File: src/rtl/spi_slave_port.sv
// ---------------------------------------------------------------------------
// spi_slave_port
//
// Word-oriented SPI slave (mode 0, MSB first) running entirely on the system
// clock. SCLK, CS and MOSI are oversampled through synchronizer chains. Edges
// are detected after the chain and act SYNC_STAGES+1 clk after the pin edge.
// One WIDTH-bit word is exchanged per CS window.
//
// Ports
//   clk       system clock, all state on its rising edge
//   rst       asynchronous, active-low reset
//   SPI_SCLK  serial clock from master (idle low)
//   SPI_CS    chip select from master (active low)
//   SPI_MOSI  serial data from master
//   SPI_MISO  serial data to master (driven low when not shifting)
//   tx_data   word to send on the next transfer
//   tx_wr     1-cycle strobe: latch tx_data into the single-entry TX buffer
//   tx_full   TX buffer holds a word not yet sent
//   rx_data   last complete word received, held until the next one
//   rx_valid  1-cycle pulse: rx_data updated
//   abort     1-cycle pulse: CS released before WIDTH bits were clocked
// ---------------------------------------------------------------------------
module spi_slave_port #(
    parameter int               WIDTH       = 32,
    parameter int               SYNC_STAGES = 2,
    parameter logic [WIDTH-1:0] IDLE_WORD   = '0
) (
    input  logic             clk,
    input  logic             rst,
    input  logic             SPI_SCLK,
    input  logic             SPI_CS,
    input  logic             SPI_MOSI,
    output logic             SPI_MISO,
    input  logic [WIDTH-1:0] tx_data,
    input  logic             tx_wr,
    output logic             tx_full,
    output logic [WIDTH-1:0] rx_data,
    output logic             rx_valid,
    output logic             abort
);

    localparam int CW = $clog2(WIDTH + 1);

    typedef enum logic [1:0] {
        ST_IDLE  = 2'd0,
        ST_SHIFT = 2'd1,
        ST_DONE  = 2'd2
    } state_t;

    // Synchronizer chains: bit 0 is the first flop, bit SYNC_STAGES-1 the last.
    logic [SYNC_STAGES-1:0] sclk_sync_reg;
    logic [SYNC_STAGES-1:0] cs_sync_reg;
    logic [SYNC_STAGES-1:0] mosi_sync_reg;
    logic                   sclk_prev_reg;
    logic                   cs_prev_reg;

    logic sclk_rise;
    logic cs_fall;
    logic cs_rise;
    logic mosi_s;

    state_t           state_reg;
    logic [CW-1:0]    count_reg;
    logic [WIDTH-1:0] shift_tx_reg;
    // The MSB of the receive word is never needed from the shifter itself:
    // the completed word is assembled from these bits plus the final MOSI bit.
    logic [WIDTH-2:0] rx_shift_reg;
    logic [WIDTH-1:0] tx_buf_reg;
    logic             tx_full_reg;
    logic [WIDTH-1:0] rx_data_reg;
    logic             rx_valid_reg;
    logic             abort_reg;

    always_ff @(posedge clk or negedge rst) begin
        if (!rst) begin
            sclk_sync_reg <= '0;
            cs_sync_reg   <= '1;
            mosi_sync_reg <= '0;
            sclk_prev_reg <= 1'b0;
            cs_prev_reg   <= 1'b1;
        end else begin
            sclk_sync_reg <= {sclk_sync_reg[SYNC_STAGES-2:0], SPI_SCLK};
            cs_sync_reg   <= {cs_sync_reg[SYNC_STAGES-2:0], SPI_CS};
            mosi_sync_reg <= {mosi_sync_reg[SYNC_STAGES-2:0], SPI_MOSI};
            sclk_prev_reg <= sclk_sync_reg[SYNC_STAGES-1];
            cs_prev_reg   <= cs_sync_reg[SYNC_STAGES-1];
        end
    end

    assign sclk_rise = sclk_sync_reg[SYNC_STAGES-1] & ~sclk_prev_reg;
    assign cs_fall   = ~cs_sync_reg[SYNC_STAGES-1] & cs_prev_reg;
    assign cs_rise   = cs_sync_reg[SYNC_STAGES-1] & ~cs_prev_reg;
    // MOSI goes through the same number of flops as SCLK, so at the acting
    // SCLK edge this is the bit the master presented before its rise.
    assign mosi_s    = mosi_sync_reg[SYNC_STAGES-1];

    always_ff @(posedge clk or negedge rst) begin
        if (!rst) begin
            state_reg    <= ST_IDLE;
            count_reg    <= '0;
            shift_tx_reg <= '0;
            rx_shift_reg <= '0;
            tx_buf_reg   <= '0;
            tx_full_reg  <= 1'b0;
            rx_data_reg  <= '0;
            rx_valid_reg <= 1'b0;
            abort_reg    <= 1'b0;
        end else begin
            rx_valid_reg <= 1'b0;
            abort_reg    <= 1'b0;

            // Single-entry buffer: the last write wins. The CS-fall branch
            // below may clear tx_full, but only when no write is concurrent.
            if (tx_wr) begin
                tx_buf_reg  <= tx_data;
                tx_full_reg <= 1'b1;
            end

            case (state_reg)
                ST_IDLE: begin
                    if (cs_fall) begin
                        shift_tx_reg <= tx_full_reg ? tx_buf_reg : IDLE_WORD;
                        if (!tx_wr) begin
                            tx_full_reg <= 1'b0;
                        end
                        count_reg <= '0;
                        state_reg <= ST_SHIFT;
                    end
                end

                ST_SHIFT: begin
                    if (cs_rise) begin
                        // Early release: discard the partial word. Clearing
                        // the TX shifter keeps MISO low while idle.
                        abort_reg    <= 1'b1;
                        shift_tx_reg <= '0;
                        state_reg    <= ST_IDLE;
                    end else if (sclk_rise) begin
                        rx_shift_reg <= {rx_shift_reg[WIDTH-3:0], mosi_s};
                        shift_tx_reg <= {shift_tx_reg[WIDTH-2:0], 1'b0};
                        count_reg    <= count_reg + 1'b1;
                        if (count_reg == CW'(WIDTH - 1)) begin
                            rx_data_reg  <= {rx_shift_reg, mosi_s};
                            rx_valid_reg <= 1'b1;
                            state_reg    <= ST_DONE;
                        end
                    end
                end

                ST_DONE: begin
                    // All WIDTH bits are shifted out, so the TX shifter is
                    // already zero and MISO stays low through extra clocks.
                    if (cs_rise) begin
                        state_reg <= ST_IDLE;
                    end
                end

                default: begin
                    shift_tx_reg <= '0;
                    state_reg    <= ST_IDLE;
                end
            endcase
        end
    end

    assign SPI_MISO = shift_tx_reg[WIDTH-1];
    assign tx_full  = tx_full_reg;
    assign rx_data  = rx_data_reg;
    assign rx_valid = rx_valid_reg;
    assign abort    = abort_reg;

endmodule

File: config.mk
export PLATFORM = ihp-sg13g2
export DESIGN_NAME = spi_slave_port
export DESIGN_NICKNAME = d
export VERILOG_FILES = /design/src/rtl/spi_slave_port.sv
export SDC_FILE = /design/constraint.sdc
export NUM_CORES = 1
export LEC_CHECK = 0
export CAP_MARGIN = 20
export CORE_ASPECT_RATIO = 0.5
export CORE_MARGIN = 18
export CORE_UTILIZATION = 43
export DETAILED_ROUTE_END_ITERATION = 12
export DONT_BUFFER_PORTS = 1
export PLACE_DENSITY = 0.6
export SYNTH_ARGS = -nofsm -noshare
export SYNTH_HDL_FRONTEND = slang
export SYNTH_SLANG_ARGS = --single-unit
File: constraint.sdc
create_clock -name clk -period 1.1 [get_ports clk]
set_clock_uncertainty 0.1 [all_clocks]
set_input_delay 0.055 -clock clk [delete_from_list [all_inputs] [get_ports clk]]
set_output_delay 0.055 -clock clk [all_outputs]
set_load 0.01 [all_outputs]
==> flow_metrics.py, run 1 <==
metrics = {
    "run_status": {
        "status": "complete, but fails checks",
        "violations": "hold timing, fanout limit, setup timing",
    },
    "pwr": {
        "p_total_mw": 16.32,
        "peakVddDrop_mv": 15.21,
        "seqPwrFrac_pct": 52.4,
        "p_leak_nw": 795.5,
        "net-switching-power_mw": 2.684,
        "powerDensity_mw_per_mm2": 1125,
        "p_clk_share_pct": 38.0,
        "internal_power_mw": 13.63,
        "switching_share_pct": 16.45,
        "pwr-share-comb_pct": 9.6,
    },
    "sta": {
        "rsz0062_at_grt": "true",
        "max_freq_mhz": 873.3,
        "fin_ws_ns": -0.04503,
        "final_hold_viol_count": 146,
        "worst_pin_slew_ns": 0.1930,
        "drv_fanout": 1,
        "post-route-period-util_pct": 104.1,
        "fin_crit_ns": 1.145,
        "slew_viol_final": 0,
        "max_slew_margin_pct": 92.30,
        "whs_ns": -0.3003,
        "setup_viol": 66,
    },
    "place": {
        "pre_cts_ws_ns": -0.03847,
        "dp_hpwl_um": 10410,
        "place_congestion": 0.4660,
        "post_dp_cell_area_mm2": 0.01137,
        "portBuffers": 0,
    },
    "flow_run": {
        "max_cap_viol_count": 0,
    },
    "worst_setup_path": {
        "worst_setup_path_end_kind": "flop",
        "crit_path_cell_trace": "buf_2, nor2_2, nand2_2, o21ai_1, buf_8, buf_8, mux2_1",
        "cp_data_required_time_ns": 1.24,
        "cp_slowest_stage_delay_ns": 0.19,
        "critPathMostFrequentCell": "buf_8",
        "critPathBufInv": 3,
        "start_kind": "flop",
        "path_delay_family": "buffers and inverters",
        "crit_fanout": 8,
        "cp_slowest_cell": "dfrbpq_2",
        "worst-setup-path-type": "flop to flop",
        "cp_data_arrival_time_ns": 1.29,
    },
    "floorplanning": {
        "num_tap_cells": 0,
        "io_pins": 74,
        "chipWidth_um": 263.1,
        "rows": 29,
        "die_area_mm2": 0.03936,
        "dieHeight_um": 149.6,
        "fp.coreArea_mm2": 0.02484,
        "initial_core_util_pct": 44.66,
    },
    "routing": {
        "viasPerCell": 5.857,
        "postRouteWirelength_um": 17250,
        "ant_nets": 0,
        "drtIter0Drc": 115,
        "via_count": 3596,
        "route.detailed.drc": 0,
        "routedWlPerCell_um": 28.09,
        "dr.pass1.iters": 4,
    },
    "clock_tree": {
        "cts_hold_buf": 71,
        "htree_num_levels": 5,
        "clockBufferDepth": 3,
        "path_clk_slew_ns": 0.02,
        "cts_made_buffers": 49,
        "clock-sinks": 146,
        "cts_tree": "done",
        "cts-root-buf": "buf_8",
        "clk_latency_ns": 0.36,
    },
    "synthesis": {
        "synth_compound_area_share_pct": 3.223,
        "synth.distinct_cells": 27,
        "synth_cells": 444,
        "synth.area.mux_share_pct": 20.78,
        "syn_area_mm2": 0.01109,
        "yosys.area_share.simple_pct": 5.873,
        "yosysWarnings": 1,
        "synth-seq-cells": 146,
        "synth_comb_area_leader": "multiplexers",
        "synth-xor-area-share_pct": 0.2617,
        "ys_seq_area_share_pct": 64.49,
        "postSynthAreaPerCell_um2": 24.98,
        "synth_nets": 482,
    },
    "cells_and_area": {
        "final_design_area_no_fill_mm2": 0.01451,
        "syn_to_final_growth_pct": 30.80,
        "n_antenna_cell": 0,
        "fill_cells": 1159,
        "layout.nets": 640,
        "drive_above_1_share_pct": 15.80,
    },
    "grt": {
        "antenna_found_initial": 0,
        "grt_usage_pct": 5.979,
        "metal3_usage_pct": 9.182,
        "metal4_usage_pct": 0,
        "grt_pass1_wl_um": 27460,
        "grt_pass1_vias": 4097,
        "grt_overflow": 0,
        "grt_max_degree": 147,
        "globalRoute.busiestLayer": "Metal2",
        "grt_use_metal2_pct": 15.52,
    },
    "min_path": {
        "hp-class": "primary input to async pin",
    },
}
## cell usage after synthesis
| cell type | count | area, um2 |
|---|---|---|
| o21ai_1 | 37 | 335.7 |
| nand2b_2 | 1 | 14.52 |
| buf_16 | 3 | 136.1 |
| buf_1 | 11 | 79.83 |
| nand4_1 | 4 | 43.55 |
| inv_1 | 34 | 185.1 |
| nor3_2 | 1 | 16.33 |
| nor2_1 | 6 | 43.55 |
| buf_4 | 1 | 14.52 |
| nor2_2 | 1 | 10.89 |
| nand2b_1 | 4 | 36.29 |
| dfrbpq_1 | 146 | 7152 |
| buf_8 | 5 | 117.9 |
| a21o_1 | 1 | 12.70 |
| nor3_1 | 2 | 18.14 |
| nor2b_2 | 2 | 25.40 |
| nor2b_1 | 2 | 18.14 |
| nand2_1 | 3 | 21.77 |
| a21oi_1 | 1 | 9.072 |
| nand3_1 | 34 | 308.4 |
| and3_1 | 1 | 12.70 |
| nor4_1 | 2 | 21.77 |
| and2_1 | 3 | 27.22 |
| buf_2 | 7 | 63.50 |
| mux2_1 | 127 | 2304 |
| nand2_2 | 3 | 32.66 |
| xnor2_1 | 2 | 29.03 |
## cells in the final DEF, fill, tap and decap left out, types with 24 or more instances in the layout
cell type      instances
buf_1                 30
nand3_1               34
dlygate4sd3_1         71
mux2_1               127
buf_8                 48
o21ai_1               37
dfrbpq_1             143
inv_1                 48
buf_16                24
## through the flow
step | setup TNS [ns] | instances | utilization [%]
finish | -1.307 | 614 | 58.42
global route | -7.493 | 614 | 58.42
CTS | -0.1644 | 608 | 57.22
detailed placement | -0.9040 | 469 | 45.78
global placement | -0.5833 | 469 | 45.78
floorplan | 0 | 444 | -
## cell families after synthesis
logic type / after synthesis
AOI/OAI and AO/OA: 39
DFF: 146
and+or+nand+nor: 69
xor gates and xnor gates: 2
buffers and inverters: 61
muxes: 127
## worst register-to-register path: stages (launching register included)
cell	delay (ns)
dfrbpq_2	0.19
buf_2	0.08
nor2_2	0.09
nand2_2	0.07
o21ai_1	0.10
buf_8	0.15
buf_8	0.09
mux2_1	0.16
## what timing repair did
| item | CTS | global route |
|---|---|---|
| pin swaps | 3 | 4 |
| setup buffers | 5 | 6 |
| gates resized for setup | 6 | 21 |
| hold endpoints to repair | 182 | 106 |
| setup endpoints to repair | 34 | 92 |
## metal layers
layer / wire length (um) / part of all wire, % / vias to the layer above
Metal1: - / - / 1983
Metal2: 10020 / 58 / 1596
Metal5: 5 / 0.029 / -
Metal4: 51 / 0.30 / 2
Metal3: 7169 / 42 / 15
## worst paths after layout
kind	startpoint	to	slack, ns	cells after the start
setup reg to reg	state_reg[0]	shift_tx_reg[15]	-0.05	7
max in group asynchronous	rst	count_reg[2]	1.04	0
hold reg to reg	sclk_sync_reg[0]	sclk_sync_reg[1]	0.09	0
setup / recovery	state_reg[0]	shift_tx_reg[15]	-0.05	7
hold / removal	rst	tx_buf_reg[18]	-0.30	0
min in group clk	tx_wr	tx_buf_reg[22]	0.09	2
## power groups by stage
stage	registers, mW	logic [mW]	clock network [mW]
after CTS	8.57	1.53	6.27
after global placement	8.60	1.23	0
after floorplan	8.52	0.984	0
after global routing	8.63	1.72	6.54
final	8.56	1.56	6.20
after detailed placement	8.60	1.27	0
## cell type report
class | count | area, um2 | area share [%]
clock buffers | 49 | 1504 | 10.37
clock inverters | 14 | 76.20 | 0.5253
inverters | 34 | 185.1 | 1.276
multi-input cells | 237 | 3368 | 23.21
flip-flops and latches | 146 | 7158 | 49.34
repair buffers | 134 | 2217 | 15.28
No activity file was read; power rests on OpenSTA's default activity.
==> run 2: changes to the inputs <==
- CTS_BUF_LIST: not set -> sg13g2_buf_16
==> run 2 against run 1 <==
Sequential share of layout area decreased by 2.1 points. Hold slack improved by 0.083 ns. Worst setup slack worse by 0.0031 ns. Clock power is 41% higher. Global-route usage rose by 0.081 points. Final cell count is 0.49% lower. The run still ends with hold timing, fanout limit, setup timing unresolved. Largest cell class unchanged. Non-clock buffer count is 3 lower. Largest power group is now the clock network.
==> flow_metrics.py, run 2 (same netlist as run 1, synthesis figures left out) <==
metrics = {
    "clock_tree": {
        "htree_num_levels": 5,
        "clock-sinks": 146,
        "cts_hold_buf": 68,
        "cts-root-buf": "buf_16",
        "path_clk_slew_ns": 0.02,
        "clk_latency_ns": 0.28,
        "cts_made_buffers": 49,
        "cts_tree": "done",
        "clockBufferDepth": 3,
    },
    "cells_and_area": {
        "layout.nets": 637,
        "drive_above_1_share_pct": 16.20,
        "final_cell_mix": "144 x dfrbpq_1, 127 x mux2_1, 68 x dlygate4sd3_1, 57 x buf_16, 48 x inv_1",
        "n_antenna_cell": 0,
        "finish.utilization_pct": 61.02,
        "final_cells": 611,
        "final_design_area_no_fill_mm2": 0.01515,
        "syn_to_final_growth_pct": 36.63,
        "mostFrequentLayoutCell": "dfrbpq_1",
    },
    "routing": {
        "dr.pass1.iters": 4,
        "postRouteWirelength_um": 17370,
        "wl_metal4_um": 219,
        "routedWlPerCell_um": 28.43,
        "metal3_length_um": 7288,
        "viasPerCell": 5.938,
        "route.detailed.drc": 0,
        "drtIter0Drc": 114,
        "via_count": 3628,
        "highest_layer": "Metal4",
        "metal2_length_um": 9863,
        "ant_nets": 0,
    },
    "grt": {
        "antenna_found_initial": 0,
        "grt_overflow": 0,
        "grt_usage_pct": 6.061,
        "grt_pass1_wl_um": 27730,
        "grt_max_degree": 147,
        "grt_pass1_vias": 4089,
    },
    "sta": {
        "fin_ws_ns": -0.04817,
        "final_hold_viol_count": 146,
        "max_freq_mhz": 871.0,
        "slew_viol_final": 0,
        "drv_fanout": 1,
        "setup_viol": 63,
        "worst_pin_slew_ns": 0.1834,
        "whs_ns": -0.2176,
        "fin_crit_ns": 1.148,
        "setup_tns_ns": -1.528,
        "post-route-period-util_pct": 104.4,
        "rsz0062_at_grt": "true",
        "max_slew_margin_pct": 92.69,
    },
    "floorplanning": {
        "chipWidth_um": 263.1,
        "rows": 29,
        "io_pins": 74,
        "fp.coreArea_mm2": 0.02484,
        "num_tap_cells": 0,
        "dieHeight_um": 149.6,
        "initial_core_util_pct": 44.66,
        "die_area_mm2": 0.03936,
    },
    "worst_setup_path": {
        "worst-setup-path-type": "flop to flop",
        "cp_data_arrival_time_ns": 1.21,
        "worst_setup_path_end_kind": "flop",
        "crit_fanout": 8,
        "cp_data_required_time_ns": 1.16,
        "cp_slowest_cell": "dfrbpq_2",
        "start_kind": "flop",
        "crit_path_cell_trace": "buf_2, nor2_2, nand2_2, o21ai_1, buf_8, buf_16, mux2_1",
        "cp_slowest_stage_delay_ns": 0.19,
    },
    "place": {
        "portBuffers": 0,
        "pre_cts_ws_ns": -0.03847,
        "place_congestion": 0.4660,
        "post_dp_cell_area_mm2": 0.01137,
        "dp_hpwl_um": 10410,
        "post-place-cells": 469,
    },
    "pwr": {
        "p_leak_nw": 776.2,
        "p_total_mw": 18.86,
        "powerDensity_mw_per_mm2": 1244,
        "peakVddDrop_mv": 7.475,
    },
    "run_status": {
        "violations": "hold timing, fanout limit, setup timing",
        "status": "complete, but fails checks",
    },
    "min_path": {
        "hp-class": "primary input to async pin",
    },
    "flow_run": {
        "max_cap_viol_count": 0,
    },
}
## run 2: cell count changes in the layout (fill, tap and decap cells not counted), sizes merged
cell,change
dlygate4sd3,-3
## run 2: layer usage
layer | vias to the layer above | global-route usage [%]
Metal1 | 1974 | -
Metal3 | 37 | 9.381
Metal4 | 0 | 0.05697
Metal2 | 1617 | 15.58
Metal5 | - | 0
## run 2: power breakdown
group	internal (mW)	switching (mW)	total, mW
clock network	6.48	2.24	8.72
registers	8.27	0.288	8.56
logic	1.04	0.537	1.58
## run 2: path summary, 6_finish.rpt
kind / from / to / slack [ns] / cells after the start
min in group clk: SPI_SCLK / sclk_sync_reg[0] / 0.08 / 1
min reg2reg: cs_sync_reg[0] / cs_sync_reg[1] / 0.09 / 0
min: rst / tx_buf_reg[18] / -0.22 / 0
max reg2reg: state_reg[0] / shift_tx_reg[26] / -0.05 / 7
max: state_reg[0] / shift_tx_reg[26] / -0.05 / 7
max in group asynchronous: rst / rx_shift_reg[29] / 1.01 / 0
## run 2: cell type report
cell class	count	area (um2)
fill	1106	9682
clock inverter	14	76.20
clock buffer	49	2223
sequential	146	7156
multi-input combinational	237	3375
inverter	34	185.1
timing repair buffer	131	2139
## run 2: critical path: cells and delay by family (launching register included)
family                 cells  cell delay, ns
AOI/OAI and AO/OA          1            0.09
muxes                      1            0.15
and+or+nand+nor            2            0.17
DFF                        1            0.19
buffers and inverters      3            0.32
## run 2: timing repair
item	CTS	global route
endpoints found under the setup margin	39	93
pin swaps	4	6
setup buffers	3	8
hold endpoints to repair	140	74
gates resized for setup	9	17
==> run 3: changes to the inputs <==
- BUFFER_PORTS_ARGS: not set -> -buffer_cell sg13g2_buf_2
- DONT_BUFFER_PORTS: 1 -> not set
- PLACE_DENSITY: 0.6 -> 0.63
==> run 3 against run 2 <==
The run ends with fanout limit, setup timing unresolved. Sequential cell count unchanged. Fmax up 2.3%. Die area unchanged. Worst setup slack better by 0.026 ns. Wire length up 2.2%. Power up 0.37%. Final cell count up 11%. Hold slack better by 0.31 ns. Via count up 7.1%. Sequential share of layout area down 1.5 points. Core utilization up 2.0 points.
==> flow_metrics.py, run 3 (same netlist as run 1, synthesis figures left out) <==
metrics = {
    "cells_and_area": {
        "drive_above_1_share_pct": 27.10,
        "n_antenna_cell": 0,
        "mostFrequentLayoutCell": "dfrbpq_1",
        "layout.nets": 705,
        "final_cells": 679,
        "fill_cells": 1111,
        "final_cell_mix": "142 x dfrbpq_1, 127 x mux2_1, 90 x buf_2, 61 x buf_16, 48 x inv_1",
        "syn_to_final_growth_pct": 41.11,
        "final_design_area_no_fill_mm2": 0.01565,
    },
    "worst_setup_path": {
        "cp_data_arrival_time_ns": 1.18,
        "worst-setup-path-type": "flop to flop",
        "cp_data_required_time_ns": 1.16,
        "worst_setup_path_end_kind": "flop",
        "start_kind": "flop",
        "r2r_setup_slack_ns": -0.02,
        "crit_fanout": 6,
    },
    "floorplanning": {
        "io_pins": 74,
        "chipWidth_um": 263.1,
        "die_area_mm2": 0.03936,
        "rows": 29,
        "initial_core_util_pct": 44.66,
        "fp.coreArea_mm2": 0.02484,
        "num_tap_cells": 0,
        "dieHeight_um": 149.6,
    },
    "place": {
        "post-place-cells": 572,
        "pre_cts_ws_ns": -0.03211,
        "post_dp_cell_area_mm2": 0.01232,
        "portBuffers": 73,
        "dp_hpwl_um": 12050,
        "place_congestion": 0.4657,
    },
    "grt": {
        "antenna_found_initial": 0,
        "grt_usage_pct": 6.268,
        "grt_pass1_wl_um": 28570,
        "grt_overflow": 0,
        "grt_pass1_vias": 4330,
        "grt_max_degree": 17,
    },
    "sta": {
        "max_freq_mhz": 890.7,
        "worst_pin_slew_ns": 0.2324,
        "drv_fanout": 1,
        "fin_ws_ns": -0.02267,
        "post-route-period-util_pct": 102.1,
        "fin_crit_ns": 1.123,
        "setup_tns_ns": -0.4426,
        "slew_viol_final": 0,
        "max_slew_margin_pct": 90.73,
        "rsz0062_at_grt": "true",
        "final_hold_viol_count": 0,
        "setup_viol": 57,
    },
    "clock_tree": {
        "htree_num_levels": 5,
        "cts_made_buffers": 49,
        "cts_tree": "done",
        "clk_latency_ns": 0.28,
        "clockBufferDepth": 3,
        "clock-sinks": 146,
        "path_clk_slew_ns": 0.02,
        "cts-root-buf": "buf_16",
    },
    "routing": {
        "via_count": 3885,
        "dr.pass1.iters": 5,
        "postRouteWirelength_um": 17760,
        "route.detailed.drc": 0,
        "ant_nets": 0,
        "routedWlPerCell_um": 26.15,
        "drtIter0Drc": 173,
        "viasPerCell": 5.722,
    },
    "pwr": {
        "peakVddDrop_mv": 9.546,
        "powerDensity_mw_per_mm2": 1209,
        "p_leak_nw": 744.9,
    },
    "run_status": {
        "status": "complete, but fails checks",
        "violations": "fanout limit, setup timing",
    },
    "min_path": {
        "hp-class": "flop to flop",
    },
    "flow_run": {
        "max_cap_viol_count": 0,
    },
}
[run 3: cell count changes in the layout (fill, tap and decap cells not counted)]
cell,previous run,this run
dlygate4sd3_1,68,39
nand2b_2,1,2
buf_16,57,61
buf_8,12,11
nand2b_1,4,3
buf_4,8,4
dfrbpq_1,144,142
buf_2,7,90
dfrbpq_2,2,4
buf_1,28,43
[run 3: layer usage]
| layer | global-route usage (%) | routed length (um) | vias up |
|---|---|---|---|
| Metal2 | 15.76 | 9938 | 1750 |
| Metal3 | 10.01 | 7661 | 25 |
| Metal4 | 0 | 155 | 0 |
| Metal1 | - | - | 2110 |
| Metal5 | 0 | 0 | - |
[run 3: power breakdown]
group	internal (mW)	total (mW)	switching (mW)
Combinational	0.999	1.63	0.632
Clock	6.48	8.74	2.26
Sequential	8.27	8.56	0.285
[run 3: worst paths after layout]
kind,cells after the start,startpoint,endpoint
worst max-delay path,6,sclk_sync_reg[1],shift_tx_reg[17]
worst min-delay path,0,cs_sync_reg[0],cs_sync_reg[1]
worst max register to register,6,sclk_sync_reg[1],shift_tx_reg[17]
worst min register to register,0,cs_sync_reg[0],cs_sync_reg[1]
max in group asynchronous,4,rst,tx_buf_reg[28]
min in group asynchronous,3,rst,rx_shift_reg[20]
[run 3: area by class of cell]
cell class,instances,area [um2],area share (%)
Clock buffer,49,2223,14.20
Clock inverter,14,76.20,0.4869
Inverter,34,185.1,1.182
Multi-Input combinational cell,237,3380,21.60
Sequential cell,146,7160,45.75
Timing Repair Buffer,199,2627,16.79
[run 3: through the flow]
step	hold WS (ns)	power (mW)	utilization (%)
floorplan	-0.01277	9.503	-
global placement	0.04762	10.02	49.62
detailed placement	0.04804	10.06	49.62
CTS	0.08970	18.97	61.90
global route	0.09012	19.53	63.02
finish	0.08955	18.93	63.02
[run 3: critical path, stage by stage, from the launching register on]
cell      delay, ns
dfrbpq_2       0.19
nor2b_2        0.12
nor3_2         0.05
o21ai_1        0.15
buf_8          0.15
buf_8          0.09
mux2_1         0.15
[run 3: what timing repair did]
action | in CTS | in global routing
resized for setup | 10 | 20
pin swaps | 1 | 5
hold endpoints to repair | 36 | 0
setup endpoints to repair | 43 | 93
setup buffers | 1 | 4
hold buffers | 39 | 0
